<file path="src/rtl/param_datapath_core.sv">
// Parametrised register-file / function-unit datapath with a req/ack memory port, one op at a time.
// Latency: accept->done 2 cycles (ALU op), plus 1 cycle and the ack wait for memory ops.
// Backpressure: op_ready is high only in IDLE; memory strobes hold until mem_ack (or timeout).
// Optional feature macro: DATAPATH_MEM_TIMEOUT_EN (memory ack timeout with sticky err).
module param_datapath_core #(
    parameter int WIDTH       = 16,
    parameter int NREGS       = 8,
    parameter int TIMEOUT_CYC = 15,
    localparam int AW         = $clog2(NREGS)
) (
    input  logic             clock_50,
    input  logic             clear_n,
    input  logic             op_valid,
    output logic             op_ready,
    input  logic [AW-1:0]    AA,
    input  logic [AW-1:0]    BA,
    input  logic [AW-1:0]    DA,
    input  logic [4:0]       FS,
    input  logic [WIDTH-1:0] k,
    input  logic             MB,
    input  logic             MA,
    input  logic             MD,
    input  logic             MW,
    input  logic             WR,
    input  logic             Cin,
    output logic [WIDTH-1:0] mem_addr,
    output logic [WIDTH-1:0] mem_wdata,
    output logic             mem_re,
    output logic             mem_we,
    input  logic [WIDTH-1:0] mem_rdata,
    input  logic             mem_ack,
    output logic [WIDTH-1:0] F,
    output logic             Cout,
    output logic             V,
    output logic             N,
    output logic             Z,
    output logic             done,
    output logic             err,
    input  logic [AW-1:0]    dbg_addr,
    output logic [WIDTH-1:0] dbg_data
);

    typedef enum logic [1:0] {S_IDLE, S_EXEC, S_MEM, S_WB} state_t;

    state_t           state_q, state_d;
    logic [WIDTH-1:0] rf_q [NREGS];
    logic [WIDTH-1:0] rf_d [NREGS];
    logic [WIDTH-1:0] a_q, a_d, b_q, b_d, sd_q, sd_d, maddr_q, maddr_d, ld_q, ld_d;
    logic [AW-1:0]    da_q, da_d;
    logic [4:0]       fs_q, fs_d;
    logic             cin_q, cin_d, md_q, md_d, mw_q, mw_d, wr_q, wr_d;
    logic [WIDTH-1:0] f_q, f_d, mem_addr_q, mem_addr_d, mem_wdata_q, mem_wdata_d;
    logic             cout_q, cout_d, v_q, v_d, n_q, n_d, z_q, z_d, done_q, done_d;
    logic             mem_re_q, mem_re_d, mem_we_q, mem_we_d;
    logic             timed_out;

    // Function unit operands / results
    logic [WIDTH-1:0] add_x;
    logic             add_c;
    logic             is_arith;
    logic [WIDTH:0]   add_sum;
    logic [WIDTH-1:0] alu_f;
    logic             alu_c, alu_v;

`ifdef DATAPATH_MEM_TIMEOUT_EN
    localparam int TW = $clog2(TIMEOUT_CYC + 1);
    logic [TW-1:0] cnt_q, cnt_d;
    logic          err_q, err_d;
    assign timed_out = err_q;
    assign err       = err_q;
`else
    assign timed_out = 1'b0;
    assign err       = 1'b0;
`endif

    assign op_ready  = (state_q == S_IDLE);
    assign dbg_data  = rf_q[dbg_addr];
    assign F         = f_q;
    assign Cout      = cout_q;
    assign V         = v_q;
    assign N         = n_q;
    assign Z         = z_q;
    assign done      = done_q;
    assign mem_re    = mem_re_q;
    assign mem_we    = mem_we_q;
    assign mem_addr  = mem_addr_q;
    assign mem_wdata = mem_wdata_q;

    // Function unit: all arithmetic codes share one adder as A + X + c
    always_comb begin
        add_x    = '0;
        add_c    = 1'b0;
        is_arith = 1'b0;
        case (fs_q)
            5'b00000: begin add_x = '0;    add_c = cin_q; is_arith = 1'b1; end
            5'b00001: begin add_x = b_q;   add_c = cin_q; is_arith = 1'b1; end
            5'b00010: begin add_x = ~b_q;  add_c = 1'b1;  is_arith = 1'b1; end
            5'b00011: begin add_x = '1;    add_c = 1'b0;  is_arith = 1'b1; end
            default:  ;
        endcase
        add_sum = {1'b0, a_q} + {1'b0, add_x} + {{WIDTH{1'b0}}, add_c};
        alu_f   = '0;
        alu_c   = 1'b0;
        alu_v   = 1'b0;
        if (is_arith) begin
            alu_f = add_sum[WIDTH-1:0];
            alu_c = add_sum[WIDTH];
            alu_v = (a_q[WIDTH-1] == add_x[WIDTH-1]) && (add_sum[WIDTH-1] != a_q[WIDTH-1]);
        end else begin
            case (fs_q)
                5'b00100: alu_f = a_q & b_q;
                5'b00101: alu_f = a_q | b_q;
                5'b00110: alu_f = a_q ^ b_q;
                5'b00111: alu_f = ~a_q;
                5'b01000: alu_f = b_q;
                5'b01001: begin alu_f = {a_q[WIDTH-2:0], 1'b0};      alu_c = a_q[WIDTH-1]; end
                5'b01010: begin alu_f = {1'b0, a_q[WIDTH-1:1]};      alu_c = a_q[0];       end
                5'b01011: begin alu_f = {a_q[WIDTH-1], a_q[WIDTH-1:1]}; alu_c = a_q[0];    end
                default:  alu_f = '0;
            endcase
        end
    end

    // Sequencer: IDLE -> EXEC -> (MEM) -> WB -> IDLE, computing every next-state value
    always_comb begin
        state_d     = state_q;
        rf_d        = rf_q;
        a_d         = a_q;
        b_d         = b_q;
        sd_d        = sd_q;
        maddr_d     = maddr_q;
        ld_d        = ld_q;
        da_d        = da_q;
        fs_d        = fs_q;
        cin_d       = cin_q;
        md_d        = md_q;
        mw_d        = mw_q;
        wr_d        = wr_q;
        f_d         = f_q;
        cout_d      = cout_q;
        v_d         = v_q;
        n_d         = n_q;
        z_d         = z_q;
        done_d      = 1'b0;
        mem_re_d    = mem_re_q;
        mem_we_d    = mem_we_q;
        mem_addr_d  = mem_addr_q;
        mem_wdata_d = mem_wdata_q;
`ifdef DATAPATH_MEM_TIMEOUT_EN
        cnt_d       = cnt_q;
        err_d       = err_q;
`endif
        case (state_q)
            S_IDLE: begin
                if (op_valid) begin
                    a_d     = rf_q[AA];
                    b_d     = MB ? k : rf_q[BA];
                    sd_d    = rf_q[BA];
                    maddr_d = MA ? k : rf_q[AA];
                    da_d    = DA;
                    fs_d    = FS;
                    cin_d   = Cin;
                    mw_d    = MW;
                    md_d    = MD && !MW;   // store wins when both are requested
                    wr_d    = WR;
`ifdef DATAPATH_MEM_TIMEOUT_EN
                    err_d   = 1'b0;
`endif
                    state_d = S_EXEC;
                end
            end
            S_EXEC: begin
                f_d    = alu_f;
                cout_d = alu_c;
                v_d    = alu_v;
                n_d    = alu_f[WIDTH-1];
                z_d    = (alu_f == '0);
                if (md_q || mw_q) begin
                    mem_addr_d = maddr_q;
                    mem_re_d   = md_q;
                    mem_we_d   = mw_q;
                    if (mw_q) mem_wdata_d = sd_q;
`ifdef DATAPATH_MEM_TIMEOUT_EN
                    cnt_d      = '0;
`endif
                    state_d    = S_MEM;
                end else begin
                    done_d  = 1'b1;
                    state_d = S_WB;
                end
            end
            S_MEM: begin
                if (mem_ack) begin
                    if (md_q) ld_d = mem_rdata;
                    mem_re_d = 1'b0;
                    mem_we_d = 1'b0;
                    done_d   = 1'b1;
                    state_d  = S_WB;
                end
`ifdef DATAPATH_MEM_TIMEOUT_EN
                else if (cnt_q == TW'(TIMEOUT_CYC - 1)) begin
                    mem_re_d = 1'b0;
                    mem_we_d = 1'b0;
                    err_d    = 1'b1;
                    done_d   = 1'b1;
                    state_d  = S_WB;
                end else begin
                    cnt_d = cnt_q + 1'b1;
                end
`endif
            end
            S_WB: begin
                if (wr_q && !timed_out) rf_d[da_q] = md_q ? ld_q : f_q;
                state_d = S_IDLE;
            end
            default: state_d = S_IDLE;
        endcase
    end

    // State and datapath registers; reset drops any in-flight op immediately
    always_ff @(posedge clock_50 or negedge clear_n) begin
        if (!clear_n) begin
            state_q     <= S_IDLE;
            rf_q        <= '{default: '0};
            a_q         <= '0;
            b_q         <= '0;
            sd_q        <= '0;
            maddr_q     <= '0;
            ld_q        <= '0;
            da_q        <= '0;
            fs_q        <= '0;
            cin_q       <= 1'b0;
            md_q        <= 1'b0;
            mw_q        <= 1'b0;
            wr_q        <= 1'b0;
            f_q         <= '0;
            cout_q      <= 1'b0;
            v_q         <= 1'b0;
            n_q         <= 1'b0;
            z_q         <= 1'b0;
            done_q      <= 1'b0;
            mem_re_q    <= 1'b0;
            mem_we_q    <= 1'b0;
            mem_addr_q  <= '0;
            mem_wdata_q <= '0;
        end else begin
            state_q     <= state_d;
            rf_q        <= rf_d;
            a_q         <= a_d;
            b_q         <= b_d;
            sd_q        <= sd_d;
            maddr_q     <= maddr_d;
            ld_q        <= ld_d;
            da_q        <= da_d;
            fs_q        <= fs_d;
            cin_q       <= cin_d;
            md_q        <= md_d;
            mw_q        <= mw_d;
            wr_q        <= wr_d;
            f_q         <= f_d;
            cout_q      <= cout_d;
            v_q         <= v_d;
            n_q         <= n_d;
            z_q         <= z_d;
            done_q      <= done_d;
            mem_re_q    <= mem_re_d;
            mem_we_q    <= mem_we_d;
            mem_addr_q  <= mem_addr_d;
            mem_wdata_q <= mem_wdata_d;
        end
    end

`ifdef DATAPATH_MEM_TIMEOUT_EN
    // Memory wait counter and sticky timeout flag
    always_ff @(posedge clock_50 or negedge clear_n) begin
        if (!clear_n) begin
            cnt_q <= '0;
            err_q <= 1'b0;
        end else begin
            cnt_q <= cnt_d;
            err_q <= err_d;
        end
    end
`endif

endmodule

</file>
<file path="config.mk">
export PLATFORM = asap7
export DESIGN_NAME = param_datapath_core
export DESIGN_NICKNAME = d
export VERILOG_FILES = /design/src/rtl/param_datapath_core.sv
export SDC_FILE = /design/constraint.sdc
export NUM_CORES = 1
export LEC_CHECK = 0
export BUFFER_PORTS_ARGS = -buffer_cell BUFx2_ASAP7_75t_R
export CAP_MARGIN = 15
export CORE_AREA = 1 1 22.4 22.6
export CORNER = TC
export DETAILED_ROUTE_END_ITERATION = 12
export DIE_AREA = 0 0 23.4 23.6
export HOLD_SLACK_MARGIN = 10.0
export PLACE_DENSITY = 0.8
export SYNTH_ARGS = -nofsm -noshare
export SYNTH_HDL_FRONTEND = slang
export SYNTH_SLANG_ARGS = --single-unit
</file>
<file path="constraint.sdc">
# times in ps, capacitances in fF
create_clock -name clock_50 -period 790 [get_ports clock_50]
set_clock_uncertainty 10 [all_clocks]
set_input_delay 79 -clock clock_50 [delete_from_list [all_inputs] [get_ports clock_50]]
set_output_delay 79 -clock clock_50 [all_outputs]
set_load 0.5 [all_outputs]
</file>
==> results of run 1 <==
[cell usage in the layout, fill, tap and decap left out, types with 9 or more instances in the layout]
| cell type | Yosys | final |
|---|---|---|
| OA211x2 | 218 | 218 |
| OR2x2 | 9 | 9 |
| AO21x1 | 160 | 160 |
| AND2x2 | 83 | 83 |
| OA222x2 | 13 | 13 |
| OA21x2 | 198 | 198 |
| OR3x1 | 154 | 154 |
| BUFx2 | 150 | 149 |
| BUFx16f | 0 | 14 |
| NOR2x1 | 94 | 94 |
| AND3x1 | 76 | 76 |
| AOI211x1 | 9 | 9 |
| AO211x2 | 10 | 10 |
| BUFx3 | 4 | 20 |
| NAND2x1 | 333 | 333 |
| XNOR2x2 | 19 | 19 |
| TIEHIx1 | 1 | 276 |
| DFFASRHQNx1 | 276 | 276 |
| INVx1 | 210 | 210 |
| AOI21x1 | 10 | 10 |
[per-layer routing]
metal	wire [um]	global-route usage (%)	up-vias
M7	0	0	-
M6	2	0	0
M5	209	2.79	6
M4	1130	3.97	210
M3	3550	31.6	1957
M2	2130	33.9	11700
M1	-	-	7528
[flip-flops by register name, summed over array words and instances, names as in the netlist, 2 cells and up]
name,flops
ld_q,16
fs_q,5
a_q,16
F,16
sd_q,16
mem_wdata,16
mem_addr,16
state_q,2
da_q,3
rf_q,128
b_q,16
maddr_q,16
[worst max-delay path, cell delays in order, from the launching register on]
cell	delay, ps
DFFASRHQNx1	88
BUFx3	47
INVx1	36
OA211x2	42
FAx1	23
INVx1	26
FAx1	52
XNOR2x2	47
XNOR2x2	29
OA21x2	20
OA211x2	29
AND5x1	42
AND5x1	44
AND5x1	44
AO31x2	22
[path summary, 6_finish.rpt]
check,slack [ps],start,end,cells after the start
min in group asynchronous,20,clear_n,rf_q[5],3
max reg2reg,169,fs_q[0],Z,14
max in group asynchronous,501,clear_n,F[11],4
min,17,Cin,cin_q,3
max,169,fs_q[0],Z,14
min reg2reg,52,Cout,Cout,1
[cell type report]
class                   count  share of cell area (%)
clock buffers              21                    1.91
clock inverters             9                   0.315
inverters                 210                    3.11
multi-input cells        1457                    49.1
flip-flops and latches    276                    35.4
well taps                 158                    1.56
tie cells                 277                    4.10
repair buffers            173                    4.50
[per-stage QoR]
stage | worst slack (ps) | util (%) | instances | area (um2) | power [uW]
finish | 169 | 65.0 | 2581 | 296 | 2410
global route | 159 | 65.0 | 2581 | 296 | 2480
CTS | 176 | 65.0 | 2579 | 296 | 2390
detailed placement | 180 | 63.2 | 2529 | 288 | 2080
global placement | 186 | 63.2 | 2529 | 288 | 2060
floorplan | 216 | - | 2379 | 283 | 1870
[cells by family (layout without fill, tap and decap cells)]
| logic type | after synthesis | count (layout) |
|---|---|---|
| adders and majority gates | 8 | 8 |
| DFF | 276 | 276 |
| and+or+nand+nor | 775 | 775 |
| xor gates and xnor gates | 24 | 24 |
| other | 2 | 277 |
| AOI/OAI and AO/OA | 650 | 650 |
| buffers and inverters | 369 | 413 |
[report_power, final]
| part | total (uW) | switching (uW) | internal (uW) |
|---|---|---|---|
| Combinational | 1240 | 613 | 622 |
| Sequential | 855 | 198 | 657 |
| Clock | 315 | 158 | 157 |
| Total | 2410 | 970 | 1440 |
[what timing repair did]
| action | 4_1_cts | 5_1_grt |
|---|---|---|
| hold endpoints to repair | 53 | 6 |
| hold buffers | 20 | 2 |
| setup endpoints to repair | 0 | 0 |
[Yosys cell counts (all sizes together), types with 4 or more instances]
cell,n,area [um2]
AND4,5,0.510
OA211,218,25.4
OAI21,7,0.816
OR4,7,0.714
AO22,7,0.919
AO21,161,14.1
OA21,198,20.2
MAJ,6,0.787
AND3,77,6.75
OR3,154,13.5
OR2,9,0.787
OA222,13,2.27
NOR2,94,8.22
NAND2,333,29.1
AND5,4,0.467
BUF,159,11.9
AO221,5,0.729
XNOR2,21,3.40
DFFASRHQN,276,105
AO211,10,2.33
AOI211,9,1.57
OR5,4,0.467
AND2,84,7.41
AOI21,10,1.17
INV,210,9.19
==> key figures, run 1 <==
Run status
  – Outcome: finished clean

Timing
  – Setup TNS Final: 0 ps
  – Worst-Margin Slew: ~310 ps
  – Slew Viols, Final: 0
  – Final setup vio count: 0
  – Final hold viol count: 0
  – Hold slack: between 15 and 20 ps
  – Min Tclk post-route: about 620 ps
  – Fin crit share: roughly four fifths
  – RSZ-0062 raised after global routing: no
  – Relative slew slack: around 1.8%
  – Max frequency: 1610 MHz

Clocking
  – Clock sinks: 276
  – Worst-Skew Late Latency: approximately 90 ps
  – Setup Fix Bufs, Post-CTS: 0
  – CTS Root Cell: BUFx8
  – H-tree depth: 1
  – CTS buffer count: 17
  – CTS tree: built
  – Post-cts sizing count: 0
  – Clk buf depth: 3
  – Clock Pin Slew Worst Setup and Hold Paths: about 19 ps

Drt
  – DRC viols: 0
  – Initial DRT Pass Iterations: 4
  – Routed len/inst: around 2.7 um
  – Routed WL: 7030 um
  – Vias: 21400
  – Vias per Instance: about 8.3
  – Antenna-violating nets left: 0
  – Initial DRC Count: ~640

Final layout
  – # fillers: about 2400
  – Ant. Diodes: 0
  – Layout cell share with drive strength beyond 1: a little under a third
  – Reg area: ~100 um2
  – P&R area growth vs syn: 9.06%
  – Footprint of the multi-input gates: between 100 and 150 um2
  – Final #Nets: around 2500

Setup path
  – Critical path arrival: a little under 700 ps
  – Critical Path Fanout Max: 13
  – Setup crit start kind: flop
  – WP data required: 848 ps
  – Crit end category: flop
  – Crit Path Category: flop to flop

Min path
  – Hold WC Path Type: input port to flop

Synth
  – XOR/XNOR share of the synthesized area: 1.43%
  – Simple-gate area share of the yosys netlist: 25.3%
  – Sequential fraction of the synthesis area: ~39%
  – Mapped Area: 271 um2
  – Largest family of logic cells by synthesized area: compound AO/OA/AOI/OAI gates
  – Async SR Flop Fraction: 100%
  – Synthesis Warnings: 1
  – Avg Synthesized Cell Area: roughly 0.13 um2
  – Post-synthesis cell count: ~2100
  – Compound-Gate Fraction of Synth Area: 26.4%
  – Adder-cell share of the synthesized area: less than 1%
  – Post-synth top flop: DFFASRHQNx1
  – Yosys reg bits: approximately 280
  – Yosys cell types: 43

Pwr
  – LEAKAGE: ~0.2 uW
  – Pwr per Cell Area: 8130 mW/mm2
  – Worst IR Drop VDD: approximately 4.3 mV

Die
  – # rows: 79
  – Boundary Pins: 132
  – Initial Utilization: 59.6%
  – Die ar.: ~550 um2
  – Core box area: about 450 um2
  – Die Y: 23.6 um
  – Die W: between 20 and 25 um

Flow run
  – MaxCap Viol Count: 0

Placement
  – Post-DP HPWL: around 4900 um
  – Port bufs: 130
  – Gpl congestion: ~0.62

GRT
  – First-pass GRT wire length: about 10000 um
  – Largest net degree at the start of global routing: 129
  – Number of global-route vias before repair: between 15000 and 20000
  – GRT Residual Overflow: 0
  – Total global-route track usage: roughly 15%
No activity file was read; power rests on OpenSTA's default activity.
==> run 2: changes to the inputs <==
--- a/config.mk
+++ b/config.mk
@@ -7,12 +7,12 @@
 export LEC_CHECK = 0
 export BUFFER_PORTS_ARGS = -buffer_cell BUFx2_ASAP7_75t_R
 export CAP_MARGIN = 15
-export CORE_AREA = 1 1 22.4 22.6
+export CORE_AREA = 1 1 23.2 23.4
 export CORNER = TC
 export DETAILED_ROUTE_END_ITERATION = 12
-export DIE_AREA = 0 0 23.4 23.6
+export DIE_AREA = 0 0 24.2 24.4
 export HOLD_SLACK_MARGIN = 10.0
-export PLACE_DENSITY = 0.8
+export PLACE_DENSITY = 0.78
 export SYNTH_ARGS = -nofsm -noshare
 export SYNTH_HDL_FRONTEND = slang
 export SYNTH_SLANG_ARGS = --single-unit
==> constraint.sdc (replaced) <==
# times in ps, capacitances in fF
create_clock -name clock_50 -period 520 [get_ports clock_50]
set_clock_uncertainty 10 [all_clocks]
set_input_delay 52 -clock clock_50 [delete_from_list [all_inputs] [get_ports clock_50]]
set_output_delay 52 -clock clock_50 [all_outputs]
set_load 0.5 [all_outputs]
==> run 2 against run 1 <==
The run now ends with negative setup slack unresolved; combinational power grew 60%; final area grew 3.1%; global-route usage shrank 0.29 points; clock power increased by 48%; highest routed layer is now M5; total power grew 56%; fmax rose by 17%; critical endpoint unchanged; sequential power grew 50%; worst setup slack got worse by 180 ps.
==> key figures, run 2 (synthesized netlist as in run 1, its figures left out) <==
GRT
  – Global route hottest layer: M2
  – Total global-route track usage: 14.5% (-0.29 points)
  – GR Layer Usage M2: 33.2% (-0.72 points)
  – GRT Residual Overflow: 0 (unchanged)
  – First-pass GRT wire length: 10800 um (+3.2%)
  – Largest net degree at the start of global routing: 103 (-20%)
  – Number of global-route vias before repair: 18900 (+3.3%)
  – M3 Use GR: 31.3% (-0.30 points)
  – M4 usage: 3.80% (-0.17 points)

Clocking
  – CTS buffer count: 17 (unchanged)
  – H-tree depth: 1 (unchanged)
  – CTS tree: built
  – Worst-Skew Late Latency: 91 ps (about the same)
  – Clock sinks: 276 (unchanged)
  – Clock Pin Slew Worst Setup and Hold Paths: 18 ps (about the same)
  – Clk buf depth: 3 (unchanged)
  – CTS Root Cell: BUFx8

Placement
  – Gpl congestion: 0.617 (-0.87%)
  – Port bufs: 130 (unchanged)
  – Post-Place Setup Slack: -17.7 ps (-198 ps)
  – Post-DP HPWL: 5150 um (+6.1%)
  – Post-place instance area: 292 um2 (+1.7%)

Timing
  – Min Tclk post-route: 530 ps (-91.2 ps)
  – Fin crit share: 102% (+23 points)
  – Final hold viol count: 0 (unchanged)
  – Slew Viols, Final: 0 (unchanged)
  – Final setup vio count: 2 (+2)
  – Hold slack: 12.8 ps (-4.50 ps)
  – Final setup margin: -10.1 ps (-179 ps)
  – Relative slew slack: 27.7% (+26 points)
  – RSZ-0062 raised after global routing: yes
  – Max frequency: 1890 MHz (+17%)
  – Worst-Margin Slew: 231 ps (-83.0 ps)
  – Setup TNS Final: -10.3 ps (-10.3 ps)

Flow run
  – MaxCap Viol Count: 0 (unchanged)

Setup path
  – Register-to-register path setup slack: -10 ps (-179 ps)
  – Critical path arrival: 588 ps (-91 ps)
  – Critical Path Fanout Max: 4 (-9)
  – Crit end category: flop
  – Crit Path Category: flop to flop
  – WP data required: 578 ps (-270 ps)
  – Setup crit start kind: flop
  – R2R depth: 15 (+1)

Final layout
  – # fillers: 2576 (+6.1%)
  – Most frequent cells in the layout: 333 x NAND2x1, 276 x DFFASRHQNx1, 276 x TIEHIx1
  – Commonest non-fill, non-tap cell in the layout: NAND2x1
  – Ant. Diodes: 0 (unchanged)
  – Top reg by flops: rf_q
  – Max reg flops: 128 (unchanged)
  – P&R area growth vs syn: 12.5%
  – Post-route cell area: 305 um2 (+3.1%)
  – Layout cell share with drive strength beyond 1: 34.7% (+2.8 points)
  – Final #Nets: 2579 (+4.3%)

Drt
  – DRC viols: 0 (unchanged)
  – Vias per Instance: 8.15 (-1.4%)
  – Initial DRT Pass Iterations: 4 (unchanged)
  – Vias: 21900 (+2.7%)
  – Antenna-violating nets left: 0 (unchanged)
  – Routed len/inst: 2.72 um (about the same)
  – Routed WL: 7330 um (+4.2%)
  – Initial DRC Count: 689 (+8.3%)

Run status
  – Outcome: finished with violations
  – Failing checks: negative setup slack

Die
  – Die W: 24.2 um (+3.4%)
  – Core box area: 490 um2 (+7.7%)
  – Boundary Pins: 132 (unchanged)
  – Die Y: 24.4 um (+3.4%)
  – # rows: 82 (+3.8%)
  – Die ar.: 590 um2 (+6.9%)
  – Initial Utilization: 55.3% (-4.3 points)

Pwr
  – Psw: 1490 uW (+53%)
  – Worst IR Drop VDD: 6.78 mV (+59%)
  – Internal: 2250 uW (+57%)
  – Clock share of power: 12.4% (-0.7 points)
  – Net Sw Frac: 39.8% (-0.52 points)
  – Combinational Power Share: 53.2% (+1.9 points)
  – Pwr per Cell Area: 12300 mW/mm2 (+51%)
  – LEAKAGE: 0.215 uW (+5.9%)
  – Sequential share of power: 34.3% (-1.3 points)
  – Pwr Total: 3740 uW (+56%)

Min path
  – Hold WC Path Type: input port to flop
  – Hold Path Depth: 4 (+1)
[run 2: worst max-delay path: stages (launching register included)]
cell	delay, ps
DFFASRHQNx1	70
BUFx3	27
NAND2x1	8
OA211x2	39
FAx1	29
INVx1	25
FAx1	36
BUFx3	30
AOI21x1	13
OA211x2	39
OA21x2	32
NOR3x1	15
OA31x2	29
AND5x1	42
AND5x1	39
AO31x2	23
[run 2: metrics by stage]
stage / cells / util, %
after global routing: 2690 / 62.2
after global placement: 2579 / 59.7
final: 2690 / 62.2
after CTS: 2688 / 62.2
after floorplan: 2379 / -
after detailed placement: 2579 / 59.7
[run 2: repair_timing]
action                                  4_1_cts  5_1_grt
pin swaps                                    13        4
setup buffers                                 2        2
endpoints found under the setup margin        2        2
endpoints found under the hold margin       135        0
cloned                                        0        0
hold buffers                                 80        0
[run 2: final cells by class]
class	count	area, um2	share of cell area (%)
Sequential cell	276	105	34.3
Timing Repair Buffer	279	22.6	7.42
Tie cell	277	12.1	3.97
Inverter	210	9.20	3.02
Clock inverter	4	0.365	0.120
Tap cell	164	4.78	1.57
Clock buffer	23	5.92	1.94
Multi-Input combinational cell	1457	145	47.7
[run 2: final timing paths]
check | from | to
setup / recovery | fs_q[1] | Z
hold / removal | DA[2] | da_q[2]
setup reg to reg | fs_q[1] | Z
hold reg to reg | F[1] | F[1]
max in group asynchronous | clear_n | fs_q[4]
min in group asynchronous | clear_n | mem_wdata[7]
[run 2: per-layer routing]
metal / vias to the layer above / wire, um
M1: 7736 / -
M2: 12100 / 2270
M3: 1919 / 3750
M4: 201 / 1120
M5: 0 / 188
M6: 0 / 0
M7: - / 0
[run 2: power groups by stage]
stage	Sequential (uW)	Combinational [uW]	Clock [uW]
after detailed placement	1290	1920	0
after floorplan	1230	1620	0
after global placement	1290	1890	0
final	1280	1990	465
after global routing	1300	2060	485
after CTS	1280	1960	467
==> run 3: changes to the inputs <==
==> config.mk (replaced) <==
export PLATFORM = asap7
export DESIGN_NAME = param_datapath_core
export DESIGN_NICKNAME = d
export VERILOG_FILES = /design/src/rtl/param_datapath_core.sv
export SDC_FILE = /design/constraint.sdc
export NUM_CORES = 1
export LEC_CHECK = 0
export ABC_AREA = 1
export ABC_CLOCK_PERIOD_IN_PS = 520
export BUFFER_PORTS_ARGS = -buffer_cell BUFx2_ASAP7_75t_R
export CAP_MARGIN = 15
export CORE_AREA = 1 1 23.5 23.7
export CORNER = TC
export DETAILED_ROUTE_END_ITERATION = 12
export DIE_AREA = 0 0 24.5 24.7
export HOLD_SLACK_MARGIN = 10.0
export PLACE_DENSITY = 0.81
export SYNTH_ARGS = -nofsm -noshare
export SYNTH_HDL_FRONTEND = slang
export SYNTH_SLANG_ARGS = --single-unit
==> run 3 against run 2 <==
The flow now finishes without violations; via count grew 2.5%; non-clock buffer count rose by 6; global-route usage down 0.17 points; count of clock-buffer cells in the layout increased by 2; critical path type unchanged; highest routed layer is now M6.
==> key figures, run 3 <==
Run status
  – Outcome: finished clean

Setup path
  – Critical Path Fanout Max: 10 (+6)
  – Critical path arrival: 575 ps (-13 ps)
  – Setup crit start kind: flop
  – Crit Path Category: flop to flop
  – Crit end category: flop
  – WP data required: 590 ps (+12 ps)

Drt
  – Routed WL: 7350 um (+0.37%)
  – Antenna-violating nets left: 0 (unchanged)
  – Vias: 22500 (+2.5%)
  – Vias per Instance: 7.74 (-5.1%)
  – Routed len/inst: 2.53 um (-7.1%)
  – Initial DRT Pass Iterations: 5 (+1)
  – Initial DRC Count: 618 (-10%)
  – DRC viols: 0 (unchanged)

Timing
  – Max frequency: 1980 MHz (+4.9%)
  – Final hold viol count: 0 (unchanged)
  – Worst-Margin Slew: 311 ps (+80.1 ps)
  – Fin crit share: 97.2% (-4.8 points)
  – Setup TNS Final: 0 ps (+10.3 ps)
  – Hold slack: 12.7 ps (-0.103 ps)
  – Slew Viols, Final: 0 (unchanged)
  – Relative slew slack: 2.68% (-25 points)
  – RSZ-0062 raised after global routing: no
  – Final setup vio count: 0 (-2)
  – Min Tclk post-route: 505 ps (-24.9 ps)

Final layout
  – Ant. Diodes: 0 (unchanged)
  – Layout Cells excl Fill: 2906 (+8.0%)
  – Max reg flops: 128 (unchanged)
  – Most frequent cells in the layout: 674 x AO21x1, 307 x NOR2x1, 304 x INVx1
  – # fillers: 2592 (+0.62%)
  – Final #Nets: 2791 (+8.2%)
  – Post-route cell area: 312 um2 (+2.3%)
  – Commonest non-fill, non-tap cell in the layout: AO21x1
  – Top reg by flops: rf_q
  – Reg area: 105 um2 (unchanged)
  – P&R area growth vs syn: 11.7%
  – Layout cell share with drive strength beyond 1: 16.4% (-18 points)
  – Footprint of the multi-input gates: 147 um2 (+1.2%)

Clocking
  – Worst-Skew Late Latency: 92 ps (about the same)
  – CTS Root Cell: BUFx8
  – Clk buf depth: 3 (unchanged)
  – Clock sinks: 276 (unchanged)
  – CTS buffer count: 18 (+1)
  – Clock Pin Slew Worst Setup and Hold Paths: 18 ps (about the same)
  – CTS tree: built
  – H-tree depth: 1 (unchanged)

Pwr
  – LEAKAGE: 0.216 uW (+0.36%)
  – Pwr per Cell Area: 10900 mW/mm2 (-11%)
  – Pwr Total: 3390 uW (-9.3%)
  – Worst IR Drop VDD: 4.35 mV (-36%)

Synth
  – Yosys cell types: 41 (-4.7%)
  – Post-synthesis cell count: 2325 (+11%)
  – Area leader, netlist: DFFASRHQNx1
  – Avg Synthesized Cell Area: 0.120 um2 (-6.8%)
  – Most common cell in the netlist: AO21x1
  – Post-synth top cells: 674 x AO21x1, 307 x INVx1, 307 x NOR2x1
  – Mapped Area: 279 um2 (+3.0%)
  – Synth top area share: 37.5% (-1.1 points)
  – Async SR Flop Fraction: 100% (unchanged)
  – Dominant cells by area after synthesis: DFFASRHQNx1 37%, AO21x1 21%, NOR2x1 9.6%
  – Sequential fraction of the synthesis area: 37.5% (-1.1 points)
  – Yosys reg bits: 276 (unchanged)
  – Synthesis Warnings: 1 (unchanged)
  – Post-synth top flop: DFFASRHQNx1

Placement
  – Post-DP HPWL: 4980 um (-3.3%)
  – Gpl congestion: 0.606 (-1.8%)
  – Dpl cells: 2759 (+7.0%)
  – Post-place instance area: 296 um2 (+1.2%)
  – Port bufs: 130 (unchanged)

Die
  – Core box area: 503 um2 (+2.7%)
  – Boundary Pins: 132 (unchanged)
  – Initial Utilization: 55.5% (+0.16 points)
  – Die W: 24.5 um (+1.2%)
  – Die ar.: 605 um2 (+2.5%)
  – # rows: 83 (+1.2%)
  – Die Y: 24.7 um (+1.2%)

GRT
  – GRT Residual Overflow: 0 (unchanged)
  – Number of global-route vias before repair: 20100 (+6.0%)
  – Total global-route track usage: 14.3% (-0.17 points)
  – First-pass GRT wire length: 11000 um (+2.0%)
  – Largest net degree at the start of global routing: 103 (unchanged)

Flow run
  – MaxCap Viol Count: 0 (unchanged)

Min path
  – Hold WC Path Type: input port to flop
==> run 3: cell count changes in the layout (fill, tap and decap cells not counted), moves of 20 or more <==
cell and delta:
AO21x1 +514, OA211x2 -217, NOR2x1 +213, NAND2x1 -155, OA21x2 -141, OR3x1 -141, INVx1 +95, AND2x2 -47
OAI21x1 +39, BUFx2 +38, AO22x1 +31, BUFx3 -25, AOI21x1 +20
==> run 3: layer usage <==
metal	vias to the layer above	GRT usage [%]	routed length (um)
M1	8119	-	-
M2	12000	32.2	2190
M3	2188	30.7	3750
M4	213	3.63	1160
M5	2	3.27	257
M6	0	0	1
M7	-	0	0
==> run 3: final cells by class <==
class | count | share of cell area, %
tie cells | 277 | 3.88
inverters | 312 | 4.45
clock inverters | 5 | 0.224
multi-input cells | 1560 | 47.1
well taps | 166 | 1.55
repair buffers | 285 | 7.02
clock buffers | 25 | 2.18
flip-flops and latches | 276 | 33.5
==> run 3: path summary, 6_finish.rpt <==
path | from | endpoint | cells after the start | slack [ps]
worst max-delay path | fs_q[1] | Z | 18 | 15
worst min-delay path | k[1] | b_q[1] | 5 | 13
worst max register to register | fs_q[1] | Z | 18 | 15
worst min register to register | Cout | Cout | 1 | 48
max in group asynchronous | clear_n | rf_q[48] | 5 | 369
min in group asynchronous | clear_n | F[15] | 5 | 14
==> run 3: power by group <==
group          total (uW)  leakage, uW  internal, uW  switching, uW
logic                1710        0.161           725            983
clock network         517       0.0112           280            237
registers            1170       0.0440           892            276
total                3390        0.216          1900           1500
==> run 3: critical path, cell delays in order, from the launching register on <==
cell and delay, ps:
DFFASRHQNx1 81, INVx8 20, NAND2x2 18, OA21x2 26, NOR2x1 13, FAx1 35
INVx1 29, FAx1 59, OA21x2 32, NAND3x1 19, NOR3x1 25, NAND2x1 18
NOR2x1 15, NAND2x1 15, NOR2x1 14, NAND2x1 14, NOR2x1 16, NAND3x1 20
OAI21x1 12
==> run 3: repair_timing <==
item,CTS,global route
resized for setup,0,1
endpoints found under the setup margin,0,1
hold endpoints to repair,100,5
hold buffers,111,5
setup buffers,0,1
==> run 3: metrics by stage <==
stage	utilization [%]	worst slack, ps
finish	62.0	14.8
CTS	61.9	19.2
global route	62.0	0.953
detailed placement	58.8	26.2
global placement	58.8	34.8
floorplan	-	1.10
==> run 3: logic make-up after synthesis <==
| logic type | count (synthesis) | synth area share (%) |
|---|---|---|
| AOI/OAI and AO/OA | 873 | 29.6 |
| xor gates and xnor gates | 13 | 0.746 |
| adders and majority gates | 2 | 0.146 |
| buffers and inverters | 487 | 9.87 |
| DFF | 276 | 37.5 |
| other | 2 | 0.0313 |
| and+or+nand+nor | 672 | 22.2 |
